File: config.mk
export PLATFORM = asap7
export DESIGN_NAME = seq_bit_serializer
export DESIGN_NICKNAME = d
export VERILOG_FILES = /design/src/rtl/seq_bit_serializer.sv
export SDC_FILE = /design/constraint.sdc
export NUM_CORES = 1
export LEC_CHECK = 0
export ABC_AREA = 1
export BUFFER_PORTS_ARGS = -buffer_cell BUFx2_ASAP7_75t_R
export CORE_UTILIZATION = 55
export CORNER = BC
export CTS_CLUSTER_SIZE = 16
export DETAILED_ROUTE_END_ITERATION = 16
export MAX_ROUTING_LAYER = M5
export PLACE_DENSITY_LB_ADDON = 0.12
export SLEW_MARGIN = 20
export SYNTH_ARGS = -nofsm -noshare
export SYNTH_HDL_FRONTEND = slang
export SYNTH_SLANG_ARGS = --single-unit
File: constraint.sdc
# times in ps, capacitances in fF
create_clock -name clk -period 210 [get_ports clk]
set_input_delay 10.5 -clock clk [delete_from_list [all_inputs] [get_ports clk]]
set_output_delay 10.5 -clock clk [all_outputs]
set_load 0.5 [all_outputs]
File: src/rtl/seq_bit_serializer.sv
// Parallel-in, serial-out word serializer with a one-word holding register.
// Emits one bit per clock, gapless across back-to-back words, idle level otherwise.
module seq_bit_serializer #(
  parameter int WIDTH     = 8,
  parameter bit MSB_FIRST = 1'b1,
  parameter bit IDLE_BIT  = 1'b0
) (
  input  logic             clk,
  input  logic             rst,
  input  logic [WIDTH-1:0] din,
  input  logic             din_valid,
  output logic             din_ready,
  output logic             dataout,
  output logic             bit_valid,
  output logic             frame_start,
  output logic             busy,
  output logic [15:0]      tx_count
);

  localparam int CW = $clog2(WIDTH);
  localparam logic [CW-1:0] LAST = CW'(WIDTH - 1);

  typedef enum logic {IDLE, SHIFT} state_t;

  state_t           state, state_nx;
  logic [WIDTH-1:0] sreg, sreg_nx;
  logic [WIDTH-1:0] hold, hold_nx;
  logic             hold_full, hold_full_nx;
  logic [CW-1:0]    cnt, cnt_nx;
  logic             dout_nx, bv_nx, fs_nx, tx_inc;
  logic             accept;

  // The bit on dataout always sits at the head end of sreg.
  function automatic logic head_bit(input logic [WIDTH-1:0] w);
    return MSB_FIRST ? w[WIDTH-1] : w[0];
  endfunction

  function automatic logic [WIDTH-1:0] advance(input logic [WIDTH-1:0] w);
    return MSB_FIRST ? (w << 1) : (w >> 1);
  endfunction

  assign din_ready = !hold_full && !rst;
  assign accept    = din_valid && din_ready;

  always_comb begin
    state_nx     = state;
    sreg_nx      = sreg;
    hold_nx      = hold;
    hold_full_nx = hold_full;
    cnt_nx       = cnt;
    bv_nx        = 1'b0;
    fs_nx        = 1'b0;
    tx_inc       = 1'b0;
    case (state)
      IDLE: begin
        if (accept) begin
          sreg_nx  = din;
          cnt_nx   = '0;
          state_nx = SHIFT;
          bv_nx    = 1'b1;
          fs_nx    = 1'b1;
        end
      end
      SHIFT: begin
        if (cnt == LAST) begin
          tx_inc = 1'b1;
          cnt_nx = '0;
          // A held word has priority; din_ready is low then, so no accept can collide.
          if (hold_full) begin
            sreg_nx      = hold;
            hold_full_nx = 1'b0;
            bv_nx        = 1'b1;
            fs_nx        = 1'b1;
          end else if (accept) begin
            sreg_nx = din;
            bv_nx   = 1'b1;
            fs_nx   = 1'b1;
          end else begin
            state_nx = IDLE;
          end
        end else begin
          sreg_nx = advance(sreg);
          cnt_nx  = cnt + CW'(1);
          bv_nx   = 1'b1;
          if (accept) begin
            hold_nx      = din;
            hold_full_nx = 1'b1;
          end
        end
      end
      default: state_nx = IDLE;
    endcase
    dout_nx = bv_nx ? head_bit(sreg_nx) : IDLE_BIT;
  end

  always_ff @(posedge clk) begin
    if (rst) begin
      state       <= IDLE;
      sreg        <= '0;
      hold        <= '0;
      hold_full   <= 1'b0;
      cnt         <= '0;
      dataout     <= IDLE_BIT;
      bit_valid   <= 1'b0;
      frame_start <= 1'b0;
      busy        <= 1'b0;
      tx_count    <= 16'h0000;
    end else begin
      state       <= state_nx;
      sreg        <= sreg_nx;
      hold        <= hold_nx;
      hold_full   <= hold_full_nx;
      cnt         <= cnt_nx;
      dataout     <= dout_nx;
      bit_valid   <= bv_nx;
      frame_start <= fs_nx;
      busy        <= (state_nx == SHIFT) || hold_full_nx;
      tx_count    <= tx_count + 16'(tx_inc);
    end
  end

endmodule

==> results by group, run 1 <==
CTS
  – Hold Buf Count CTS: 9
  – PostCTS Resize Cnt: 0
  – Clk sinks: 40
  – Setup repair bufs after CTS: 0
  – Root Driver: BUFx2
  – TritonCTS Buffers: 5
  – Clk buf depth: 2
  – CTS tree: built
  – Worst-Skew Late Latency: 38 ps
  – H-tree levels: 2
  – CTS clk-pin slew, worst paths: 26 ps

Timing
  – Clock skew: 2.835 ps
  – Final setup vio count: 0
  – Final hold violations: 0
  – Highest Clock Rate: 5425 MHz
  – Count of pins over their slew limit: 0
  – Final worst-path cycle share: 0.8778
  – Slew HR: 0.7642
  – Setup Total Neg Slack: 0 ps
  – Minimum clock period after layout: 184.3 ps
  – Slew @ Worst Pin: 75.45 ps
  – RSZ-0062 raised after global routing: no

Yosys
  – Syn Inst Count: 237
  – Primary FF master, synth: DFFHQNx1
  – Synth area leader: DFFHQNx1
  – Top-count cell post-synth: DFFHQNx1
  – Share of the synthesized area in the top cell type: 0.3872
  – Count of unique library cells instantiated by Yosys: 28
  – Largest cells by area after synthesis: DFFHQNx1 39%, NOR2x1 7.8%, OA21x2 7.5%
  – Synthesis Warnings: 1
  – Ys async rst share: 0
  – Net Count, Synth: 248
  – Sequential area share after synthesis: 0.3872
  – Post-synth top cells: 40 x DFFHQNx1, 38 x INVx1, 27 x NOR2x1
  – Mapped Area: 30.12 um^2
  – Register bit total from synthesis: 40
  – Syn avg cell area: 0.1271 um^2

Route
  – Total wire length: 464 um
  – DR WL/cell: 1.385 um
  – Number of detailed-route iterations in the first pass: 2
  – Via/cell ratio: 5.925
  – Drt first-iter violations: 23
  – Vias: 1,985
  – Antenna viol nets, final: 0
  – DR DRC count: 0

Floorplanning
  – Die Y: 9.400 um
  – Die X: 9.400 um
  – Num ports: 32
  – DIE AREA: 88.36 um^2
  – Std-Cell Rows: 27
  – Starting Density: 0.5626
  – Core area: 53.54 um^2

Setup path
  – Crit end category: flip-flop
  – Worst endpoint required time: 240 ps
  – CP arrival: 215 ps
  – Worst r2r path cells: 7
  – Setup crit start kind: flip-flop
  – Worst Path Max Fanout: 7
  – Kind of critical path: reg2reg

Worst hold path
  – WHS Path Cells: 4
  – Hold Path Class: in2reg

Power and ir drop
  – Lkg Pwr: 0.02121 uW
  – Power share of the clock group: 0.291
  – Pwr/cell area: 15,780 nW/um^2
  – Switching part of the total: 0.2616
  – Combinational Power Share: 0.151
  – Peak supply drop: 4785 uV
  – Internal power: 407.6 uW
  – Sequential share of power: 0.558
  – NetSw: 144.4 uW

Flow run
  – Max-cap violations: 0

Place
  – IO Port Bufs: 31
  – Dpl hpwl: 345.2 um
  – Routability congestion estimate from global placement: 0.5229
  – Post-Place Cells: 319

Run status
  – Status: completed

Layout
  – Finished Layout Cells: 335
  – Final net count: 292
  – ANT cells: 0
  – Layout area overhead: 16.12%
  – Fraction of layout cells with a size suffix above 1: 0.3559

Global route
  – Vias in the first global route: 1,825
  – Global-route wire length before repair: 768 um
  – Largest net degree at the start of global routing: 22
  – Total Routing Usage GR: 0.08851
  – Grt total ovfl: 0
power groups by stage:
stage / logic [uW] / clock network [uW] / registers [uW]
floorplan: 69.4 / 0 / 319
global placement: 80.0 / 0 / 320
detailed placement: 80.0 / 0 / 320
CTS: 83.8 / 164 / 308
global route: 86.9 / 172 / 309
finish: 83.2 / 161 / 308
cell families (layout without fill, tap and decap cells):
family,Yosys count,in the layout,share of synthesized area
AOI/OAI and AO/OA,71,71,0.2546
xor gates and xnor gates,2,2,0.01113
buffers and inverters,52,96,0.09293
DFF,40,40,0.3872
and+or+nand+nor,72,72,0.2541
critical path: stages (launching register included):
cell      delay [ps]
DFFHQNx1          59
INVx5             15
NAND3x2           22
NOR2x2            17
NAND2x2           19
NOR2x2            13
XOR2x2            23
NOR2x2             7
per-stage QoR:
stage / setup WS, ps / hold WS, ps / cell area [um^2] / util / total power, uW
after floorplan: 30.04 / 16.88 / 30.12 / - / 388.5
after global placement: 26.02 / 36.13 / 33.65 / 0.6285 / 399.6
after detailed placement: 22.78 / 36.33 / 33.65 / 0.6285 / 399.7
after CTS: 25.69 / 6.365 / 34.98 / 0.6533 / 556.1
after global routing: 18.55 / 5.457 / 34.98 / 0.6533 / 567.2
final: 25.66 / 7.158 / 34.98 / 0.6533 / 552.1
registers in the layout, indices dropped and copies added (netlist names):
register	count
tx_count	16
hold	8
sreg	8
cnt	3
busy	1
dataout	1
frame_start	1
hold_full	1
state	1
layout by cell type, fill, tap and decap left out, drive strengths merged:
master,n
AND2,6
AND3,5
AND5,1
AO21,17
AOI21,17
AOI22,7
BUF,52
DFFHQN,40
INV,44
NAND2,18
NAND3,4
NOR2,33
NOR3,2
OA21,22
OA211,2
OAI21,6
OR4,3
XOR2,2
routing by layer:
metal | GRT usage | wire length [um] | up-vias
M1 | - | - | 843
M2 | 0.1573 | 200 | 1031
M3 | 0.1276 | 210 | 89
M4 | 0.02515 | 37 | 22
M5 | 0.02240 | 15 | 0
M6 | - | 0 | 0
M7 | - | 0 | -
final timing paths:
path                                   from  slack [ps]     endpoint
worst min-delay path                 din[7]           7      hold[7]
worst max-delay path                  state          26  tx_count[6]
worst max register to register        state          26  tx_count[6]
worst min register to register  tx_count[8]          37  tx_count[8]
final cells by class:
| cell class | count | area, um^2 |
|---|---|---|
| multi-input cells | 145 | 15.66 |
| inverters | 44 | 2.056 |
| repair buffers | 45 | 3.353 |
| flip-flops and latches | 40 | 11.66 |
| fillers | 287 | 18.56 |
| well taps | 54 | 1.575 |
| clock buffers | 7 | 0.6707 |
Note: power is estimated with default switching activity, not from simulation.
==> inputs of run 2 (changes only) <==
--- a/config.mk
+++ b/config.mk
@@ -13,6 +13,7 @@
 export DETAILED_ROUTE_END_ITERATION = 16
 export MAX_ROUTING_LAYER = M5
 export PLACE_DENSITY_LB_ADDON = 0.12
+export RECOVER_POWER = 50
 export SLEW_MARGIN = 20
 export SYNTH_ARGS = -nofsm -noshare
 export SYNTH_HDL_FRONTEND = slang
==> run 2 against run 1 <==
  * Total power decreased by 0.36%
  * Global-route usage stayed put
  * Die area is the same
  * Design area fell by 0.71%
  * Final cell count stayed put
  * Routed wire length did not move
  * Highest routed layer unchanged
  * Sequential power barely moved
  * Combinational power down 2%
  * First-iteration DRC count increased by 17%
  * Via count shrank 0.86%
  * Flip-flop and latch count is the same
  * Critical path type unchanged
==> results by group, run 2 (same netlist as run 1, synthesis figures left out) <==
Run status
  – Status: completed

CTS
  – Worst-Skew Late Latency: 38 ps (about the same)
  – CTS tree: built
  – H-tree levels: 2 (unchanged)
  – CTS clk-pin slew, worst paths: 26 ps (about the same)
  – Setup repair bufs after CTS: 0 (unchanged)
  – Root Driver: BUFx2
  – Clk sinks: 40 (unchanged)
  – TritonCTS Buffers: 5 (unchanged)
  – Clk buf depth: 2 (unchanged)

Power and ir drop
  – Peak supply drop: 4749 uV (-0.75%)
  – Internal power: 407.0 uW (-0.14%)
  – Lkg Pwr: 0.02096 uW (-1.2%)
  – Sequential share of power: 0.560 (+0.002)
  – Combinational Power Share: 0.149 (-0.002)
  – Power share of the clock group: 0.291 (about the same)
  – Pwr/cell area: 15,840 nW/um^2 (+0.35%)
  – NetSw: 143.0 uW (-0.98%)
  – Switching part of the total: 0.2600 (-0.001624)

Setup path
  – Worst Path Max Fanout: 7 (unchanged)
  – Top delay family on crit path: simple AND/OR/NAND/NOR gates
  – Setup crit start kind: flip-flop
  – CP arrival: 222 ps (+7 ps)
  – Worst r2r path cells: 7 (unchanged)
  – Crit-path max cell delay: 59 ps (about the same)
  – Slowest-stage cell, CP: DFFHQNx1
  – CP dominant cell by count: NOR2x2
  – Critical R2R Capture: tx_count[6]
  – Worst reg-to-reg setup slack: 19 ps (-7 ps)
  – Kind of critical path: reg2reg
  – CP cell instances: INVx5 -> NAND3x1 -> NOR2x2 -> NAND2x2 -> NOR2x2 -> XOR2x2 -> NOR2x2
  – Buf/Inv on CP: 1 (unchanged)
  – R2r startpoint: state
  – Worst endpoint required time: 240 ps (about the same)
  – Crit end category: flip-flop

Route
  – Drt first-iter violations: 27 (+17%)
  – Antenna viol nets, final: 0 (unchanged)
  – DR WL/cell: 1.385 um (unchanged)
  – Vias: 1,968 (-0.86%)
  – Total wire length: 464 um (unchanged)
  – Via/cell ratio: 5.875 (-0.86%)
  – Number of detailed-route iterations in the first pass: 4 (+2)
  – DRT M2 WL: 194 um (-3.0%)
  – WL M3: 213 um (+1.4%)
  – DR WL M4: 40 um (+8.1%)
  – DR DRC count: 0 (unchanged)

Timing
  – Minimum clock period after layout: 191.5 ps (+7.151 ps)
  – Clock skew: 3.014 ps (+0.1790 ps)
  – Final worst-path cycle share: 0.9118 (+0.03405)
  – Final hold violations: 0 (unchanged)
  – Slew @ Worst Pin: 75.17 ps (-0.2864 ps)
  – Highest Clock Rate: 5222 MHz (-3.7%)
  – Final setup vio count: 0 (unchanged)
  – Setup Total Neg Slack: 0 ps (unchanged)
  – Slew HR: 0.7651 (+0.0008950)
  – RSZ-0062 raised after global routing: no
  – Count of pins over their slew limit: 0 (unchanged)

Place
  – Dpl hpwl: 345.2 um (unchanged)
  – Area after DPL: 33.65 um^2 (unchanged)
  – Routability congestion estimate from global placement: 0.5229 (unchanged)
  – IO Port Bufs: 31 (unchanged)

Floorplanning
  – Core area: 53.54 um^2 (unchanged)
  – DIE AREA: 88.36 um^2 (unchanged)
  – Starting Density: 0.5626 (unchanged)
  – Std-Cell Rows: 27 (unchanged)
  – Die X: 9.400 um (unchanged)
  – Num ports: 32 (unchanged)
  – Die Y: 9.400 um (unchanged)

Layout
  – Fill count: 291 (+1.4%)
  – Reg with most FFs: tx_count
  – Non-Filler Cell Area, Final: 34.73 um^2 (-0.71%)
  – Most frequent cells in the layout: 47 x BUFx2, 41 x INVx1, 40 x DFFHQNx1
  – Top flop regs: tx_count x16, hold x8, sreg x8
  – Max FFs per register: 16 (unchanged)
  – Commonest non-fill, non-tap cell in the layout: BUFx2
  – Fraction of layout cells with a size suffix above 1: 0.3381 (-0.01779)
  – Final net count: 292 (unchanged)
  – ANT cells: 0 (unchanged)
  – Layout area overhead: 15.30%

Worst hold path
  – Hold EP: hold[7]
  – WHS Path Cells: 4 (unchanged)
  – Hold Path Class: in2reg
  – Hold Crit Start: din[7]

Global route
  – Total Routing Usage GR: 0.08851 (unchanged)
  – Grt total ovfl: 0 (unchanged)
  – Global-route wire length before repair: 768 um (unchanged)
  – Largest net degree at the start of global routing: 22 (unchanged)
  – Vias in the first global route: 1,825 (unchanged)

Flow run
  – Max-cap violations: 0 (unchanged)
## run 2: timing repair
item	in CTS	in global routing
endpoints found under the hold margin	16	0
hold buffers	9	0
gates resized for setup	0	0
## run 2: cell type report
class	instances	area [um^2]	share of cell area
Clock buffer	7	0.6707	0.01931
Inverter	44	2.012	0.05793
Multi-Input combinational cell	145	15.47	0.4454
Sequential cell	40	11.66	0.3359
Tap cell	54	1.575	0.04534
Timing Repair Buffer	45	3.339	0.09614
## run 2: worst max-delay path by stage
stage | depth (start not counted) | start | slack (ps) | end
5_1_grt | 7 | hold_full | 10 | dataout
4_1_cts | 7 | state | 26 | tx_count[6]
6_report | 7 | state | 19 | tx_count[6]
3_5_place_dp | 7 | cnt[0] | 23 | tx_count[6]
3_3_place_gp | 7 | cnt[0] | 26 | tx_count[6]
2_1_floorplan | 7 | cnt[0] | 30 | tx_count[6]
## run 2: layer usage
layer,vias up,global-route usage,share of wire
M4,23,0.02515,0.086
M6,0,-,0
M7,-,-,0
M2,1016,0.1573,0.42
M5,0,0.02240,0.034
M1,843,-,-
M3,86,0.1276,0.46
## run 2: worst reg2reg max path, stage by stage (launching register included)
cell,delay (ps)
DFFHQNx1,59
INVx5,13
NAND3x1,29
NOR2x2,20
NAND2x2,20
NOR2x2,14
XOR2x2,24
NOR2x2,7
## run 2: power by group through the flow
stage | registers, uW | logic [uW] | clock network (uW)
floorplan | 319 | 69.4 | 0
global placement | 320 | 80.0 | 0
detailed placement | 320 | 80.0 | 0
CTS | 308 | 83.8 | 164
global route | 309 | 85.5 | 172
finish | 308 | 81.9 | 160
## run 2: metrics by stage
step,utilization,cells,total power (uW),worst slack [ps],hold WS [ps]
final,0.6487,335,550.0,18.51,7.637
after global routing,0.6487,335,565.8,9.849,5.457
after CTS,0.6533,335,556.1,25.69,6.365
after detailed placement,0.6285,319,399.7,22.78,36.33
after global placement,0.6285,319,399.6,26.02,36.13
after floorplan,-,237,388.5,30.04,16.88
